File: src/rtl/sram_serial_loader_pkg.sv
// Shared definitions for the SRAM serial loader: FSM state encodings and the
// derived frame/counter widths used by the top level and its shift register.
// No ports; imported with sram_serial_loader_pkg::*.
package sram_serial_loader_pkg;

  // Loader FSM encodings (2 bits).
  localparam logic [1:0] ST_IDLE     = 2'd0;
  localparam logic [1:0] ST_SHIFT    = 2'd1;
  localparam logic [1:0] ST_WAIT_RDY = 2'd2;
  localparam logic [1:0] ST_GAP      = 2'd3;

  localparam int WORD_CNT_W = 16;

  // Frame length: address bits sit above the data bits.
  function automatic int reg_bits_width(input int addr_w, input int data_w);
    return addr_w + data_w;
  endfunction

  // Width of a counter that must hold the values 0..max_val.
  function automatic int cnt_width(input int max_val);
    return (max_val < 1) ? 1 : $clog2(max_val + 1);
  endfunction

endpackage

File: src/rtl/sram_serial_loader_piso_shift_reg.sv
// Parallel-in / serial-out shift register; bit 0 is presented on so.
// Latency: so reflects the loaded word's bit 0 the cycle after load.
// Backpressure: none; load has priority over shift. WIDTH must be >= 2.
// Ports: clk, rst (sync, active-high), load/load_dat parallel load,
//        shift (shift right by one), so (current LSB).
module piso_shift_reg #(
  parameter int WIDTH = 17
) (
  input  logic             clk,
  input  logic             rst,
  input  logic             load,
  input  logic [WIDTH-1:0] load_dat,
  input  logic             shift,
  output logic             so
);

  logic [WIDTH-1:0] sr_q;
  logic [WIDTH-1:0] sr_d;

  always_comb begin
    sr_d = sr_q;
    if (load) begin
      sr_d = load_dat;
    end else if (shift) begin
      sr_d = {1'b0, sr_q[WIDTH-1:1]};
    end
  end

  always_ff @(posedge clk) begin
    if (rst) begin
      sr_q <= '0;
    end else begin
      sr_q <= sr_d;
    end
  end

  assign so = sr_q[0];

endmodule

File: src/rtl/sram_serial_loader.sv
// Serializes {addr, data} host words LSB-first onto SO with BGN framing for
// SRAM_IO_CTRL, waits for RDY, then holds BGN low for GAP_CYCLES.
// Latency: SO = frame[0] the cycle after acceptance; min word period is
//          REG_BITS_WIDTH + 1 + GAP_CYCLES cycles.
// Backpressure: WR_READY only in IDLE and the last GAP cycle; words offered
//          at other times are held by the host.
// Ports: CLK/RST (sync, active-high); WR_VALID/WR_READY/WR_ADDR/WR_DATA host
//        side; RDY in, BGN/SO/LOAD_N out to SRAM_IO_CTRL; BUSY, DONE,
//        WORD_CNT, ERR status.
// Optional feature: define LOADER_TIMEOUT_EN to bound WAIT_RDY at
//        TIMEOUT_CYCLES cycles and raise the sticky ERR flag on expiry.
module sram_serial_loader
  import sram_serial_loader_pkg::*;
#(
  parameter int MEMORY_DATA_WIDTH = 8,
  parameter int MEMORY_ADDR_WIDTH = 9,
  parameter int GAP_CYCLES        = 1,
  parameter int TIMEOUT_CYCLES    = 32
) (
  input  logic                         CLK,
  input  logic                         RST,
  input  logic                         WR_VALID,
  output logic                         WR_READY,
  input  logic [MEMORY_ADDR_WIDTH-1:0] WR_ADDR,
  input  logic [MEMORY_DATA_WIDTH-1:0] WR_DATA,
  input  logic                         RDY,
  output logic                         BGN,
  output logic                         SO,
  output logic                         LOAD_N,
  output logic                         BUSY,
  output logic                         DONE,
  output logic [WORD_CNT_W-1:0]        WORD_CNT,
  output logic                         ERR
);

  localparam int REG_BITS_WIDTH = reg_bits_width(MEMORY_ADDR_WIDTH, MEMORY_DATA_WIDTH);
  localparam int BIT_CNT_W      = cnt_width(REG_BITS_WIDTH);
  localparam int GAP_CNT_W      = cnt_width(GAP_CYCLES);
  localparam logic [BIT_CNT_W-1:0] BIT_LAST = BIT_CNT_W'(REG_BITS_WIDTH - 1);
  localparam logic [GAP_CNT_W-1:0] GAP_LAST = GAP_CNT_W'(GAP_CYCLES - 1);

  logic [1:0]            state_q,    state_d;
  logic [BIT_CNT_W-1:0]  bit_cnt_q,  bit_cnt_d;
  logic [GAP_CNT_W-1:0]  gap_cnt_q,  gap_cnt_d;
  logic [WORD_CNT_W-1:0] word_cnt_q, word_cnt_d;
  logic                  done_q,     done_d;
  logic                  load_n_q,   load_n_d;
  // Holds WR_READY low until the first clock after reset is released.
  logic                  rst_done_q, rst_done_d;

  logic gap_last;
  logic accept;
  logic rdy_ack;
  logic timeout;
  logic sr_so;

  assign gap_last = (state_q == ST_GAP) && (gap_cnt_q == GAP_LAST);
  assign WR_READY = rst_done_q && ((state_q == ST_IDLE) || gap_last);
  assign accept   = WR_VALID && WR_READY;
  assign rdy_ack  = (state_q == ST_WAIT_RDY) && RDY;

`ifdef LOADER_TIMEOUT_EN
  localparam int TO_CNT_W = cnt_width(TIMEOUT_CYCLES);
  localparam logic [TO_CNT_W-1:0] TO_LAST = TO_CNT_W'(TIMEOUT_CYCLES - 1);

  logic [TO_CNT_W-1:0] to_cnt_q, to_cnt_d;
  logic                err_q,    err_d;

  // RDY wins over expiry when both land on the final WAIT_RDY cycle.
  assign timeout = (state_q == ST_WAIT_RDY) && !RDY && (to_cnt_q == TO_LAST);

  always_comb begin
    to_cnt_d = to_cnt_q;
    err_d    = err_q | timeout;
    // Held at zero through SHIFT so every WAIT_RDY starts from a clean count.
    if (state_q == ST_SHIFT) begin
      to_cnt_d = '0;
    end else if (state_q == ST_WAIT_RDY) begin
      to_cnt_d = to_cnt_q + 1'b1;
    end
  end

  always_ff @(posedge CLK) begin
    if (RST) begin
      to_cnt_q <= '0;
      err_q    <= 1'b0;
    end else begin
      to_cnt_q <= to_cnt_d;
      err_q    <= err_d;
    end
  end

  assign ERR = err_q;
`else
  assign timeout = 1'b0;
  // Tied low; the comparison is never true for a legal limit and keeps the
  // timeout parameter referenced when the feature is compiled out.
  assign ERR = (TIMEOUT_CYCLES < 0);
`endif

  always_comb begin
    state_d    = state_q;
    bit_cnt_d  = bit_cnt_q;
    gap_cnt_d  = gap_cnt_q;
    word_cnt_d = word_cnt_q;
    done_d     = 1'b0;
    load_n_d   = load_n_q;
    rst_done_d = 1'b1;
    case (state_q)
      ST_IDLE: begin
        if (accept) begin
          state_d   = ST_SHIFT;
          bit_cnt_d = '0;
          load_n_d  = 1'b0;
        end
      end
      ST_SHIFT: begin
        if (bit_cnt_q == BIT_LAST) begin
          state_d = ST_WAIT_RDY;
        end else begin
          bit_cnt_d = bit_cnt_q + 1'b1;
        end
      end
      ST_WAIT_RDY: begin
        if (rdy_ack) begin
          state_d    = ST_GAP;
          gap_cnt_d  = '0;
          word_cnt_d = word_cnt_q + 1'b1;
          done_d     = 1'b1;
        end else if (timeout) begin
          state_d   = ST_GAP;
          gap_cnt_d = '0;
        end
      end
      ST_GAP: begin
        if (gap_last) begin
          if (accept) begin
            // Back-to-back word: LOAD_N stays low.
            state_d   = ST_SHIFT;
            bit_cnt_d = '0;
          end else begin
            state_d  = ST_IDLE;
            load_n_d = 1'b1;
          end
        end else begin
          gap_cnt_d = gap_cnt_q + 1'b1;
        end
      end
      default: state_d = ST_IDLE;
    endcase
  end

  always_ff @(posedge CLK) begin
    if (RST) begin
      state_q    <= ST_IDLE;
      bit_cnt_q  <= '0;
      gap_cnt_q  <= '0;
      word_cnt_q <= '0;
      done_q     <= 1'b0;
      load_n_q   <= 1'b1;
      rst_done_q <= 1'b0;
    end else begin
      state_q    <= state_d;
      bit_cnt_q  <= bit_cnt_d;
      gap_cnt_q  <= gap_cnt_d;
      word_cnt_q <= word_cnt_d;
      done_q     <= done_d;
      load_n_q   <= load_n_d;
      rst_done_q <= rst_done_d;
    end
  end

  piso_shift_reg #(
    .WIDTH (REG_BITS_WIDTH)
  ) u_piso (
    .clk      (CLK),
    .rst      (RST),
    .load     (accept),
    .load_dat ({WR_ADDR, WR_DATA}),
    .shift    (state_q == ST_SHIFT),
    .so       (sr_so)
  );

  assign BGN      = (state_q == ST_SHIFT) || (state_q == ST_WAIT_RDY);
  assign SO       = (state_q == ST_SHIFT) && sr_so;
  assign BUSY     = (state_q != ST_IDLE);
  assign DONE     = done_q;
  assign LOAD_N   = load_n_q;
  assign WORD_CNT = word_cnt_q;

endmodule

File: config.mk
export PLATFORM = asap7
export DESIGN_NAME = sram_serial_loader
export DESIGN_NICKNAME = d
export VERILOG_FILES = /design/src/rtl/sram_serial_loader_pkg.sv /design/src/rtl/sram_serial_loader_piso_shift_reg.sv /design/src/rtl/sram_serial_loader.sv
export SDC_FILE = /design/constraint.sdc
export NUM_CORES = 1
export LEC_CHECK = 0
export BUFFER_PORTS_ARGS = -buffer_cell BUFx2_ASAP7_75t_R
export CORE_ASPECT_RATIO = 0.7
export CORE_MARGIN = 1.2
export CORE_UTILIZATION = 47
export CORNER = TC
export DETAILED_ROUTE_END_ITERATION = 10
export GPL_TIMING_DRIVEN = 0
export PLACE_DENSITY = 0.7
export SLEW_MARGIN = 20
export SYNTH_ARGS = -nofsm -noshare
export SYNTH_HDL_FRONTEND = slang
export SYNTH_SLANG_ARGS = --single-unit
export TNS_END_PERCENT = 10
File: constraint.sdc
# times in ps, capacitances in fF
create_clock -name CLK -period 310 [get_ports CLK]
set_input_delay 31 -clock CLK [delete_from_list [all_inputs] [get_ports CLK]]
set_output_delay 31 -clock CLK [all_outputs]
set_load 1 [all_outputs]
==> flow_results.xml, run 1 <==
<?xml version="1.0" encoding="UTF-8"?>
<metrics>
  <group name="drt">
    <metric name="drt-initial-drc-count" unit="">28</metric>
    <metric name="m3_wirelength" unit="um">239</metric>
    <metric name="drc_errors" unit="">0</metric>
    <metric name="via_per_instance_ratio" unit="">6.46</metric>
    <metric name="routed-via-count" unit="">2230</metric>
    <metric name="dr.pass1.iters" unit="">3</metric>
    <metric name="detail_route.wirelength.m2" unit="um">260</metric>
    <metric name="ant_nets" unit="">0</metric>
    <metric name="drt-wirelength-per-cell" unit="um">1.66</metric>
    <metric name="wl_m4" unit="um">37</metric>
    <metric name="route.final.wire_length" unit="um">574</metric>
  </group>
  <group name="synthesis">
    <metric name="post_synth_inst_count" unit="">248</metric>
    <metric name="syn_nets" unit="">269</metric>
    <metric name="synth_sequential_area_ratio" unit="">0.410</metric>
    <metric name="yosysWarnings" unit="">1</metric>
    <metric name="number_of_flip_flops_and_latches_in_the_synthesized_netlist" unit="">44</metric>
    <metric name="number_of_library_cell_types_mapped_by_synthesis" unit="">29</metric>
    <metric name="top_area_cell_type_share_of_the_netlist_area" unit="">0.410</metric>
    <metric name="synth_top_area_cell" unit="">DFFHQNx1_ASAP7_75t_R</metric>
    <metric name="mappedNetlistArea" unit="um2">31.3</metric>
    <metric name="synthesis.area_per_instance" unit="um2">0.126</metric>
    <metric name="ys_top_cells_by_area" unit="">DFFHQNx1_ASAP7_75t_R, OA21x2_ASAP7_75t_R, AO32x1_ASAP7_75t_R</metric>
  </group>
  <group name="cells_and_area">
    <metric name="syn2layout_area_growth" unit="%">16.1</metric>
    <metric name="post_route_cells_drive_above_1_share" unit="">0.391</metric>
    <metric name="num-fill-cells" unit="">363</metric>
    <metric name="insertedDiodeCount" unit="">0</metric>
    <metric name="finalNonFillerCells" unit="">345</metric>
    <metric name="num-nets-final" unit="">317</metric>
    <metric name="mostFrequentLayoutCells" unit="">BUFx2_ASAP7_75t_R, DFFHQNx1_ASAP7_75t_R, INVx1_ASAP7_75t_R, NOR2x1_ASAP7_75t_R, OA21x2_ASAP7_75t_R</metric>
    <metric name="layout.cells.most_common" unit="">BUFx2_ASAP7_75t_R</metric>
  </group>
  <group name="power">
    <metric name="power.density" unit="nW/um2">8270</metric>
    <metric name="comb_power_share" unit="">0.138</metric>
    <metric name="power.switching_fraction" unit="">0.261</metric>
    <metric name="p_clk_frac" unit="">0.271</metric>
    <metric name="report.power.total" unit="uW">300</metric>
    <metric name="static-leakage-power" unit="uW">0.0339</metric>
    <metric name="sequentialPowerShare" unit="">0.590</metric>
    <metric name="vdd_drop_max" unit="mV">2.77</metric>
    <metric name="power.net_switching" unit="uW">78.4</metric>
    <metric name="p_int" unit="uW">222</metric>
  </group>
  <group name="grt">
    <metric name="grt_pass1_vias" unit="">2150</metric>
    <metric name="grt_util_all_layers" unit="">0.0624</metric>
    <metric name="grt_start_max_net_pins" unit="">13</metric>
    <metric name="grt_first_pass_wirelength" unit="um">929</metric>
    <metric name="grt_remaining_overflow" unit="">0</metric>
  </group>
  <group name="cts">
    <metric name="clock_sink_count" unit="">44</metric>
    <metric name="clkLatencyLatePin" unit="ps">55</metric>
    <metric name="cts_inserted_buffers" unit="">5</metric>
    <metric name="ctsHtreeMaxLevel" unit="">2</metric>
    <metric name="tritoncts" unit="">done</metric>
    <metric name="cts_buffer_depth" unit="">2</metric>
    <metric name="cts.reportedPaths.clkPinSlew" unit="ps">40</metric>
    <metric name="cts_root_buffer" unit="">BUFx2_ASAP7_75t_R</metric>
  </group>
  <group name="timing">
    <metric name="max_slew.worst_pin.slew" unit="ps">70.3</metric>
    <metric name="achievable_clock_frequency" unit="MHz">3430</metric>
    <metric name="grt_setup_unrepaired" unit="">no</metric>
    <metric name="finClkSkew" unit="ps">4.95</metric>
    <metric name="timing.max_slew.rel_slack" unit="">0.780</metric>
    <metric name="timing.final.crit_share" unit="">0.941</metric>
    <metric name="final-max-slew-violation-count" unit="">0</metric>
    <metric name="hold-worst-slack" unit="ps">7.84</metric>
    <metric name="final.setup.tns" unit="ps">0</metric>
    <metric name="hold_violations" unit="">0</metric>
    <metric name="layout_min_cycle_time" unit="ps">292</metric>
    <metric name="setup_viol" unit="">0</metric>
  </group>
  <group name="floorplan">
    <metric name="top_level_port_count" unit="">44</metric>
    <metric name="placeableCoreArea" unit="um2">62.6</metric>
    <metric name="fp-row-count" unit="">24</metric>
    <metric name="dieArea" unit="um2">112</metric>
    <metric name="die_width" unit="um">12.2</metric>
    <metric name="chipHeight" unit="um">9.23</metric>
    <metric name="initial_utilization" unit="">0.500</metric>
  </group>
  <group name="critical_path">
    <metric name="worstSetupStartpointType" unit="">register</metric>
    <metric name="buffers_plus_inverters_on_the_worst_setup_path" unit="">4</metric>
    <metric name="crit_top_cell" unit="">BUFx6f_ASAP7_75t_R</metric>
    <metric name="cp-end-kind" unit="">register</metric>
    <metric name="worstPathArrival" unit="ps">335</metric>
    <metric name="worst_path_largest_cell_delay" unit="ps">64</metric>
    <metric name="critPathRequiredTime" unit="ps">354</metric>
    <metric name="critPathTopFamily" unit="">buffers and inverters</metric>
    <metric name="criticalPathCategory" unit="">reg -&gt; reg</metric>
    <metric name="critPathSlowestCell" unit="">DFFHQNx1_ASAP7_75t_R</metric>
    <metric name="worst-path-max-fanout" unit="">19</metric>
    <metric name="worstPathCellList" unit="">BUFx6f &gt; NOR2x1 &gt; AO32x1 &gt; BUFx3 &gt; AO21x1 &gt; BUFx6f &gt; BUFx6f &gt; NOR2x1 &gt; OA21x2</metric>
  </group>
  <group name="status">
    <metric name="status" unit="">completed</metric>
  </group>
  <group name="place">
    <metric name="io_buffer_count" unit="">40</metric>
    <metric name="place_congestion" unit="">0.549</metric>
    <metric name="place.detailed.hpwl" unit="um">435</metric>
    <metric name="placedCellCount" unit="">336</metric>
  </group>
  <group name="worst_hold_path">
    <metric name="hold_path_class" unit="">in -&gt; reg</metric>
  </group>
  <group name="run">
    <metric name="timing.max_cap.violations" unit="">0</metric>
  </group>
</metrics>
## sequential cells by signal, indices dropped and copies added (netlist names)
register / flops
state_q: 2
u_piso.sr_q: 17
WORD_CNT: 16
LOAD_N: 1
bit_cnt_q: 5
gap_cnt_q: 1
DONE: 1
rst_done_q: 1
## final cells by class
type / instances / area, um2 / share of cell area
Tap cell: 48 / 1.40 / 0.0385
Clock buffer: 8 / 0.627 / 0.0173
Sequential cell: 44 / 12.8 / 0.353
Multi-Input combinational cell: 147 / 15.3 / 0.422
Tie cell: 1 / 0.0437 / 0.00120
Inverter: 42 / 1.85 / 0.0510
Timing Repair Buffer: 42 / 3.06 / 0.0843
Buffer: 13 / 1.18 / 0.0325
## power by group through the flow
stage	clock network, uW	logic (uW)	registers [uW]
6_report	81.5	41.5	177
5_1_grt	85.5	43.8	178
4_1_cts	82.3	42.0	177
3_5_place_dp	0	41.4	185
3_3_place_gp	0	41.2	185
2_1_floorplan	0	32.2	184
## path summary, 6_finish.rpt
path,startpoint,endpoint,slack [ps],cells after the start
hold reg to reg,WORD_CNT[5],WORD_CNT[5],65,1
setup reg to reg,state_q[1],u_piso.sr_q[4],18,9
hold / removal,RDY,state_q[0],8,3
setup / recovery,state_q[1],u_piso.sr_q[4],18,9
## metrics by stage
| stage | util | worst slack, ps | instance area, um2 |
|---|---|---|---|
| after floorplan | - | 37.2 | 31.3 |
| after global placement | 0.568 | 23.1 | 35.6 |
| after detailed placement | 0.568 | 22.4 | 35.6 |
| after CTS | 0.581 | 6.29 | 36.4 |
| after global routing | 0.580 | 7.22 | 36.3 |
| final | 0.580 | 18.4 | 36.3 |
## per-layer routing
| metal | up-vias | share of wire | track usage |
|---|---|---|---|
| M2 | 1165 | 0.45 | 0.148 |
| M1 | 922 | - | - |
| M7 | - | 0 | 0 |
| M3 | 104 | 0.42 | 0.106 |
| M5 | 0 | 0.064 | 0.0286 |
| M6 | 0 | 0 | 0 |
| M4 | 39 | 0.064 | 0.0247 |
## synth_stat cells, drive strengths merged
| cell type | n |
|---|---|
| XNOR2 | 8 |
| OR3 | 12 |
| AOI221 | 1 |
| AND3 | 11 |
| OAI22 | 1 |
| AO21 | 3 |
| OR4 | 4 |
| NAND2 | 7 |
| OAI21 | 8 |
| AOI211 | 3 |
| DFFHQN | 44 |
| NOR2 | 20 |
| OR5 | 3 |
| OR2 | 8 |
| AND4 | 1 |
| AOI21 | 5 |
| AO32 | 16 |
| AND2 | 14 |
| INV | 42 |
| OA211 | 2 |
| TIELO | 1 |
| OA21 | 19 |
| AO221 | 1 |
| BUF | 14 |
## timing repair
item / 4_1_cts / 5_1_grt
endpoints found under the setup margin: 1 / 1
gates resized for setup: 1 / 0
endpoints found under the hold margin: 2 / 0
hold buffers: 2 / 0
setup buffers: 0 / 0
## cell families after synthesis
group | Yosys count | synth area share
compound gates | 59 | 0.219
xor+xnor | 8 | 0.0415
buf+inv | 56 | 0.0988
flops | 44 | 0.410
other cells | 1 | 0.00140
simple gates | 80 | 0.230
## worst reg2reg max path, stage delays in order (launching register included)
cell and delay, ps:
DFFHQNx1_ASAP7_75t_R 64, BUFx6f_ASAP7_75t_R 26, NOR2x1_ASAP7_75t_R 14, AO32x1_ASAP7_75t_R 32, BUFx3_ASAP7_75t_R 30, AO21x1_ASAP7_75t_R 30, BUFx6f_ASAP7_75t_R 23, BUFx6f_ASAP7_75t_R 26
NOR2x1_ASAP7_75t_R 15, OA21x2_ASAP7_75t_R 22
No activity file was read; power rests on OpenSTA's default activity.
==> run 2, diff against run 1 <==
CTS_BUF_LIST = BUFx8_ASAP7_75t_R BUFx16f_ASAP7_75t_R   (was unset)
PLACE_DENSITY = 0.73   (was 0.7)
clock period = 250 ps   (was 310 ps; I/O delays follow)
==> flow_results.xml, run 2 (synthesis gave the netlist of run 1 again) <==
<?xml version="1.0" encoding="UTF-8"?>
<metrics>
  <group name="status">
    <metric name="failed_checks" unit="">negative setup slack</metric>
    <metric name="status" unit="">complete, but fails checks</metric>
  </group>
  <group name="cells_and_area">
    <metric name="largest_register" unit="">u_piso.sr_q</metric>
    <metric name="final_cell_area" unit="um2">39.4</metric>
    <metric name="num-fill-cells" unit="">320</metric>
    <metric name="seq_area" unit="um2">12.8</metric>
    <metric name="insertedDiodeCount" unit="">0</metric>
    <metric name="syn2layout_area_growth" unit="%">26.0</metric>
    <metric name="num-nets-final" unit="">336</metric>
    <metric name="mostFrequentLayoutCells" unit="">BUFx2_ASAP7_75t_R, DFFHQNx1_ASAP7_75t_R, INVx1_ASAP7_75t_R, NOR2x1_ASAP7_75t_R, OA21x2_ASAP7_75t_R</metric>
    <metric name="post_route_cells_drive_above_1_share" unit="">0.432</metric>
    <metric name="largest_register_ffs" unit="">17</metric>
    <metric name="fin_util" unit="">0.630</metric>
    <metric name="finalNonFillerCells" unit="">363</metric>
    <metric name="multi_input_area" unit="um2">15.5</metric>
    <metric name="layout.cells.most_common" unit="">BUFx2_ASAP7_75t_R</metric>
  </group>
  <group name="power">
    <metric name="static-leakage-power" unit="uW">0.0397</metric>
    <metric name="power.density" unit="nW/um2">11400</metric>
    <metric name="comb_power_share" unit="">0.144</metric>
    <metric name="power.net_switching" unit="uW">101</metric>
    <metric name="power.switching_fraction" unit="">0.225</metric>
    <metric name="p_clk_frac" unit="">0.360</metric>
    <metric name="p_int" unit="uW">347</metric>
    <metric name="sequentialPowerShare" unit="">0.497</metric>
    <metric name="vdd_drop_max" unit="mV">3.94</metric>
  </group>
  <group name="timing">
    <metric name="achievable_clock_frequency" unit="MHz">3710</metric>
    <metric name="finClkSkew" unit="ps">2.03</metric>
    <metric name="post-route-worst-setup-slack" unit="ps">-19.6</metric>
    <metric name="hold_violations" unit="">0</metric>
    <metric name="setup_viol" unit="">24</metric>
    <metric name="max_slew.worst_pin.slew" unit="ps">60.1</metric>
    <metric name="grt_setup_unrepaired" unit="">yes</metric>
    <metric name="timing.final.crit_share" unit="">1.08</metric>
    <metric name="layout_min_cycle_time" unit="ps">270</metric>
    <metric name="final-max-slew-violation-count" unit="">0</metric>
    <metric name="timing.max_slew.rel_slack" unit="">0.812</metric>
    <metric name="final.setup.tns" unit="ps">-268</metric>
  </group>
  <group name="place">
    <metric name="place.detailed.hpwl" unit="um">438</metric>
    <metric name="placedCellCount" unit="">336</metric>
    <metric name="io_buffer_count" unit="">40</metric>
    <metric name="dpl_cell_area" unit="um2">35.6</metric>
    <metric name="place_congestion" unit="">0.541</metric>
  </group>
  <group name="drt">
    <metric name="wl_m4" unit="um">52</metric>
    <metric name="drc_errors" unit="">0</metric>
    <metric name="ant_nets" unit="">0</metric>
    <metric name="route.final.wire_length" unit="um">608</metric>
    <metric name="drt-wirelength-per-cell" unit="um">1.67</metric>
    <metric name="routed-via-count" unit="">2346</metric>
    <metric name="via_per_instance_ratio" unit="">6.46</metric>
    <metric name="dr.pass1.iters" unit="">3</metric>
    <metric name="detail_route.wirelength.m2" unit="um">257</metric>
    <metric name="m3_wirelength" unit="um">263</metric>
    <metric name="drt-initial-drc-count" unit="">82</metric>
  </group>
  <group name="cts">
    <metric name="tritoncts" unit="">done</metric>
    <metric name="cts.reportedPaths.clkPinSlew" unit="ps">16</metric>
    <metric name="cts_inserted_buffers" unit="">5</metric>
    <metric name="cts_buffer_depth" unit="">2</metric>
    <metric name="clkLatencyLatePin" unit="ps">48</metric>
    <metric name="cts_root_buffer" unit="">BUFx8_ASAP7_75t_R</metric>
    <metric name="clock_sink_count" unit="">44</metric>
    <metric name="ctsHtreeMaxLevel" unit="">2</metric>
  </group>
  <group name="grt">
    <metric name="grt_pass1_vias" unit="">2223</metric>
    <metric name="grt_util_all_layers" unit="">0.0665</metric>
    <metric name="grt_first_pass_wirelength" unit="um">981</metric>
    <metric name="grt_start_max_net_pins" unit="">13</metric>
    <metric name="grt_remaining_overflow" unit="">0</metric>
  </group>
  <group name="critical_path">
    <metric name="criticalPathCategory" unit="">reg -&gt; reg</metric>
    <metric name="worst-path-max-fanout" unit="">6</metric>
    <metric name="cp-end-kind" unit="">register</metric>
    <metric name="worstPathCellList" unit="">OR2x2 &gt; OR5x1 &gt; OR4x1 &gt; XNOR2x2 &gt; AND2x2</metric>
    <metric name="critPathRequiredTime" unit="ps">287</metric>
    <metric name="critPathSlowestCell" unit="">OR5x1_ASAP7_75t_R</metric>
    <metric name="worstPathArrival" unit="ps">306</metric>
    <metric name="worst_path_largest_cell_delay" unit="ps">68</metric>
    <metric name="worstSetupStartpointType" unit="">register</metric>
  </group>
  <group name="floorplan">
    <metric name="chipHeight" unit="um">9.23</metric>
    <metric name="die_width" unit="um">12.2</metric>
    <metric name="placeableCoreArea" unit="um2">62.6</metric>
    <metric name="initial_utilization" unit="">0.500</metric>
    <metric name="top_level_port_count" unit="">44</metric>
    <metric name="dieArea" unit="um2">112</metric>
    <metric name="fp-row-count" unit="">24</metric>
  </group>
  <group name="worst_hold_path">
    <metric name="hold_path_class" unit="">in -&gt; reg</metric>
  </group>
  <group name="run">
    <metric name="timing.max_cap.violations" unit="">0</metric>
  </group>
</metrics>
-- run 2: worst max-delay path, delay by kind of cell (launching register included) --
| family | cells | cell delay [ps] |
|---|---|---|
| xor+xnor | 1 | 29 |
| flops | 1 | 64 |
| simple gates | 4 | 164 |
-- run 2: path summary, 6_finish.rpt --
path	depth (start not counted)	end	from	slack (ps)
worst min register to register	1	WORD_CNT[5]	WORD_CNT[5]	66
worst max-delay path	5	WORD_CNT[9]	WORD_CNT[0]	-20
worst max register to register	5	WORD_CNT[9]	WORD_CNT[0]	-20
worst min-delay path	3	u_piso.sr_q[16]	WR_ADDR[8]	2
-- run 2: area by class of cell --
cell class / instances / area share
multi-input combinational: 147 / 0.393
sequential: 44 / 0.325
timing repair buffer: 60 / 0.125
inverter: 42 / 0.0473
buffer: 14 / 0.0421
tap: 48 / 0.0355
clock buffer: 7 / 0.0311
tie: 1 / 0.00111
-- run 2: power groups by stage --
stage	combinational (uW)	sequential, uW	clock [uW]
finish	64.4	222	161
global route	67.3	222	169
CTS	59.5	222	163
detailed placement	51.2	229	0
global placement	50.9	229	0
floorplan	39.9	229	0
-- run 2: layer usage --
metal	share of wire	vias to the layer above	GRT usage
M7	0	-	0
M6	0	0	0
M5	0.056	0	0.0275
M4	0.086	38	0.0290
M3	0.43	120	0.114
M2	0.42	1228	0.156
M1	-	960	-
-- run 2: stage by stage --
step           worst slack [ps]  hold WS (ps)  total power (uW)
4_1_cts                   -17.7          1.73               445
2_1_floorplan             -20.1          35.0               269
5_1_grt                   -25.9          1.74               459
3_5_place_dp              -33.8          54.4               280
3_3_place_gp              -33.7          54.9               280
6_report                  -19.6          2.23               448
-- run 2: timing repair --
item / 4_1_cts / 5_1_grt
hold buffers: 0 / 0
cloned: 0 / 0
setup buffers: 13 / 7
gates resized for setup: 11 / 5
pin swaps: 6 / 2
setup endpoints to repair: 32 / 34
==> run 3, diff against run 2 <==
==> constraint.sdc (replaced) <==
# times in ps, capacitances in fF
create_clock -name CLK -period 250 [get_ports CLK]
set_input_delay 12.5 -clock CLK [delete_from_list [all_inputs] [get_ports CLK]]
set_output_delay 12.5 -clock CLK [all_outputs]
set_load 1 [all_outputs]
==> flow_results.xml, run 3 (synthesis gave the netlist of run 1 again) <==
<?xml version="1.0" encoding="UTF-8"?>
<metrics>
  <group name="status">
    <metric name="status" unit="">complete, but fails checks</metric>
    <metric name="failed_checks" unit="">negative setup slack</metric>
  </group>
  <group name="power">
    <metric name="vdd_drop_max" unit="mV">3.89</metric>
    <metric name="power.density" unit="nW/um2">11300</metric>
    <metric name="static-leakage-power" unit="uW">0.0394</metric>
  </group>
  <group name="grt">
    <metric name="grt_pass1_vias" unit="">2258</metric>
    <metric name="grt_start_max_net_pins" unit="">13</metric>
    <metric name="grt_first_pass_wirelength" unit="um">992</metric>
    <metric name="grt_util_all_layers" unit="">0.0668</metric>
    <metric name="grt_remaining_overflow" unit="">0</metric>
  </group>
  <group name="floorplan">
    <metric name="die_width" unit="um">12.2</metric>
    <metric name="top_level_port_count" unit="">44</metric>
    <metric name="chipHeight" unit="um">9.23</metric>
    <metric name="placeableCoreArea" unit="um2">62.6</metric>
    <metric name="dieArea" unit="um2">112</metric>
    <metric name="initial_utilization" unit="">0.500</metric>
    <metric name="fp-row-count" unit="">24</metric>
  </group>
  <group name="cells_and_area">
    <metric name="largest_register" unit="">u_piso.sr_q</metric>
    <metric name="post_route_cells_drive_above_1_share" unit="">0.430</metric>
    <metric name="largest_register_ffs" unit="">17</metric>
    <metric name="insertedDiodeCount" unit="">0</metric>
    <metric name="num-nets-final" unit="">337</metric>
    <metric name="layout.cells.most_common" unit="">BUFx2_ASAP7_75t_R</metric>
    <metric name="syn2layout_area_growth" unit="%">25.3</metric>
    <metric name="mostFrequentLayoutCells" unit="">BUFx2_ASAP7_75t_R, DFFHQNx1_ASAP7_75t_R, INVx1_ASAP7_75t_R, NOR2x1_ASAP7_75t_R, OA21x2_ASAP7_75t_R</metric>
  </group>
  <group name="timing">
    <metric name="final-max-slew-violation-count" unit="">0</metric>
    <metric name="grt_setup_unrepaired" unit="">yes</metric>
    <metric name="hold_violations" unit="">0</metric>
    <metric name="finClkSkew" unit="ps">2.03</metric>
    <metric name="post-route-worst-setup-slack" unit="ps">-19.7</metric>
    <metric name="timing.final.crit_share" unit="">1.08</metric>
    <metric name="final.setup.tns" unit="ps">-214</metric>
    <metric name="hold-worst-slack" unit="ps">2.65</metric>
    <metric name="layout_min_cycle_time" unit="ps">270</metric>
    <metric name="achievable_clock_frequency" unit="MHz">3710</metric>
    <metric name="setup_viol" unit="">29</metric>
    <metric name="max_slew.worst_pin.slew" unit="ps">70.0</metric>
    <metric name="timing.max_slew.rel_slack" unit="">0.781</metric>
  </group>
  <group name="critical_path">
    <metric name="cp-end-kind" unit="">register</metric>
    <metric name="criticalPathCategory" unit="">reg -&gt; reg</metric>
    <metric name="worst_path_largest_cell_delay" unit="ps">65</metric>
    <metric name="r2r_cells" unit="">6</metric>
    <metric name="critPathRequiredTime" unit="ps">288</metric>
    <metric name="worstSetupStartpointType" unit="">register</metric>
    <metric name="crit_top_cell" unit="">BUFx6f_ASAP7_75t_R</metric>
    <metric name="worstPathCellList" unit="">BUFx6f &gt; BUFx6f &gt; OR5x1 &gt; OR4x1 &gt; XNOR2x2 &gt; AND2x2</metric>
    <metric name="worst-path-max-fanout" unit="">6</metric>
    <metric name="worstPathArrival" unit="ps">308</metric>
    <metric name="critPathSlowestCell" unit="">OR5x1_ASAP7_75t_R</metric>
  </group>
  <group name="drt">
    <metric name="dr.pass1.iters" unit="">3</metric>
    <metric name="drt-wirelength-per-cell" unit="um">1.66</metric>
    <metric name="m3_wirelength" unit="um">251</metric>
    <metric name="via_per_instance_ratio" unit="">6.49</metric>
    <metric name="wl_m4" unit="um">59</metric>
    <metric name="ant_nets" unit="">0</metric>
    <metric name="detail_route.wirelength.m2" unit="um">257</metric>
    <metric name="drc_errors" unit="">0</metric>
    <metric name="drt-initial-drc-count" unit="">76</metric>
    <metric name="routed-via-count" unit="">2364</metric>
    <metric name="route.final.wire_length" unit="um">604</metric>
  </group>
  <group name="place">
    <metric name="io_buffer_count" unit="">40</metric>
    <metric name="place.detailed.hpwl" unit="um">438</metric>
    <metric name="place_congestion" unit="">0.541</metric>
  </group>
  <group name="cts">
    <metric name="ctsHtreeMaxLevel" unit="">2</metric>
    <metric name="cts_buffer_depth" unit="">2</metric>
    <metric name="cts.reportedPaths.clkPinSlew" unit="ps">16</metric>
    <metric name="clkLatencyLatePin" unit="ps">48</metric>
    <metric name="cts_inserted_buffers" unit="">5</metric>
    <metric name="cts_root_buffer" unit="">BUFx8_ASAP7_75t_R</metric>
    <metric name="tritoncts" unit="">done</metric>
    <metric name="clock_sink_count" unit="">44</metric>
  </group>
  <group name="worst_hold_path">
    <metric name="hold_path_class" unit="">in -&gt; reg</metric>
    <metric name="hold_depth" unit="">3</metric>
  </group>
  <group name="run">
    <metric name="timing.max_cap.violations" unit="">0</metric>
  </group>
</metrics>
## run 3: cell count changes in the layout (fill, tap and decap cells not counted), sizes merged
cell	before	now
BUF	81	82
## run 3: layout make-up
type | instances | area (um2)
timing repair buffer | 61 | 4.96
fill | 327 | 23.4
inverter | 42 | 1.87
clock buffer | 7 | 1.22
sequential | 44 | 12.8
tap | 48 | 1.40
tie | 1 | 0.0437
multi-input combinational | 147 | 15.4
buffer | 14 | 1.49
## run 3: worst paths after layout
path                           to  slack (ps)         from
hold reg to reg       WORD_CNT[5]          66  WORD_CNT[5]
setup reg to reg      WORD_CNT[9]         -20   state_q[1]
hold / removal    u_piso.sr_q[12]           3   WR_ADDR[4]
setup / recovery      WORD_CNT[9]         -20   state_q[1]
## run 3: critical path: cells and delay by family (launching register included)
family                 cells  cell delay [ps]
flip-flops                 1               58
AND/OR/NAND/NOR            3              129
buffers and inverters      2               41
XOR/XNOR                   1               29
## run 3: power by group
part / switching [uW] / total [uW] / leakage, uW / internal, uW
clock network: 66.0 / 161 / 0.00167 / 94.9
registers: 4.76 / 222 / 0.00971 / 218
logic: 29.1 / 61.3 / 0.0280 / 32.1
total: 99.8 / 445 / 0.0394 / 345
## run 3: per-stage QoR
step | cell area [um2] | cells | power (uW) | setup WS, ps | utilization
final | 39.2 | 364 | 445 | -19.7 | 0.626
after global routing | 39.2 | 364 | 455 | -25.3 | 0.626
after CTS | 38.8 | 360 | 447 | -17.7 | 0.619
after detailed placement | 35.6 | 336 | 280 | -33.8 | 0.568
after global placement | 35.6 | 336 | 280 | -33.7 | 0.568
after floorplan | 31.3 | 248 | 269 | -20.1 | -
## run 3: layer usage
| metal | global-route usage | up-vias | share of wire |
|---|---|---|---|
| M7 | 0 | - | 0 |
| M6 | 0 | 0 | 0 |
| M5 | 0.0275 | 0 | 0.060 |
| M4 | 0.0282 | 39 | 0.098 |
| M3 | 0.114 | 128 | 0.42 |
| M2 | 0.159 | 1235 | 0.43 |
| M1 | - | 962 | - |
## run 3: timing repair
action | 4_1_cts | 5_1_grt
hold endpoints to repair | 5 | 0
endpoints found under the setup margin | 31 | 33
setup buffers | 14 | 4
pin swaps | 7 | 7
gates cloned | 1 | 0
gates resized for setup | 9 | 2
hold buffers | 2 | 0
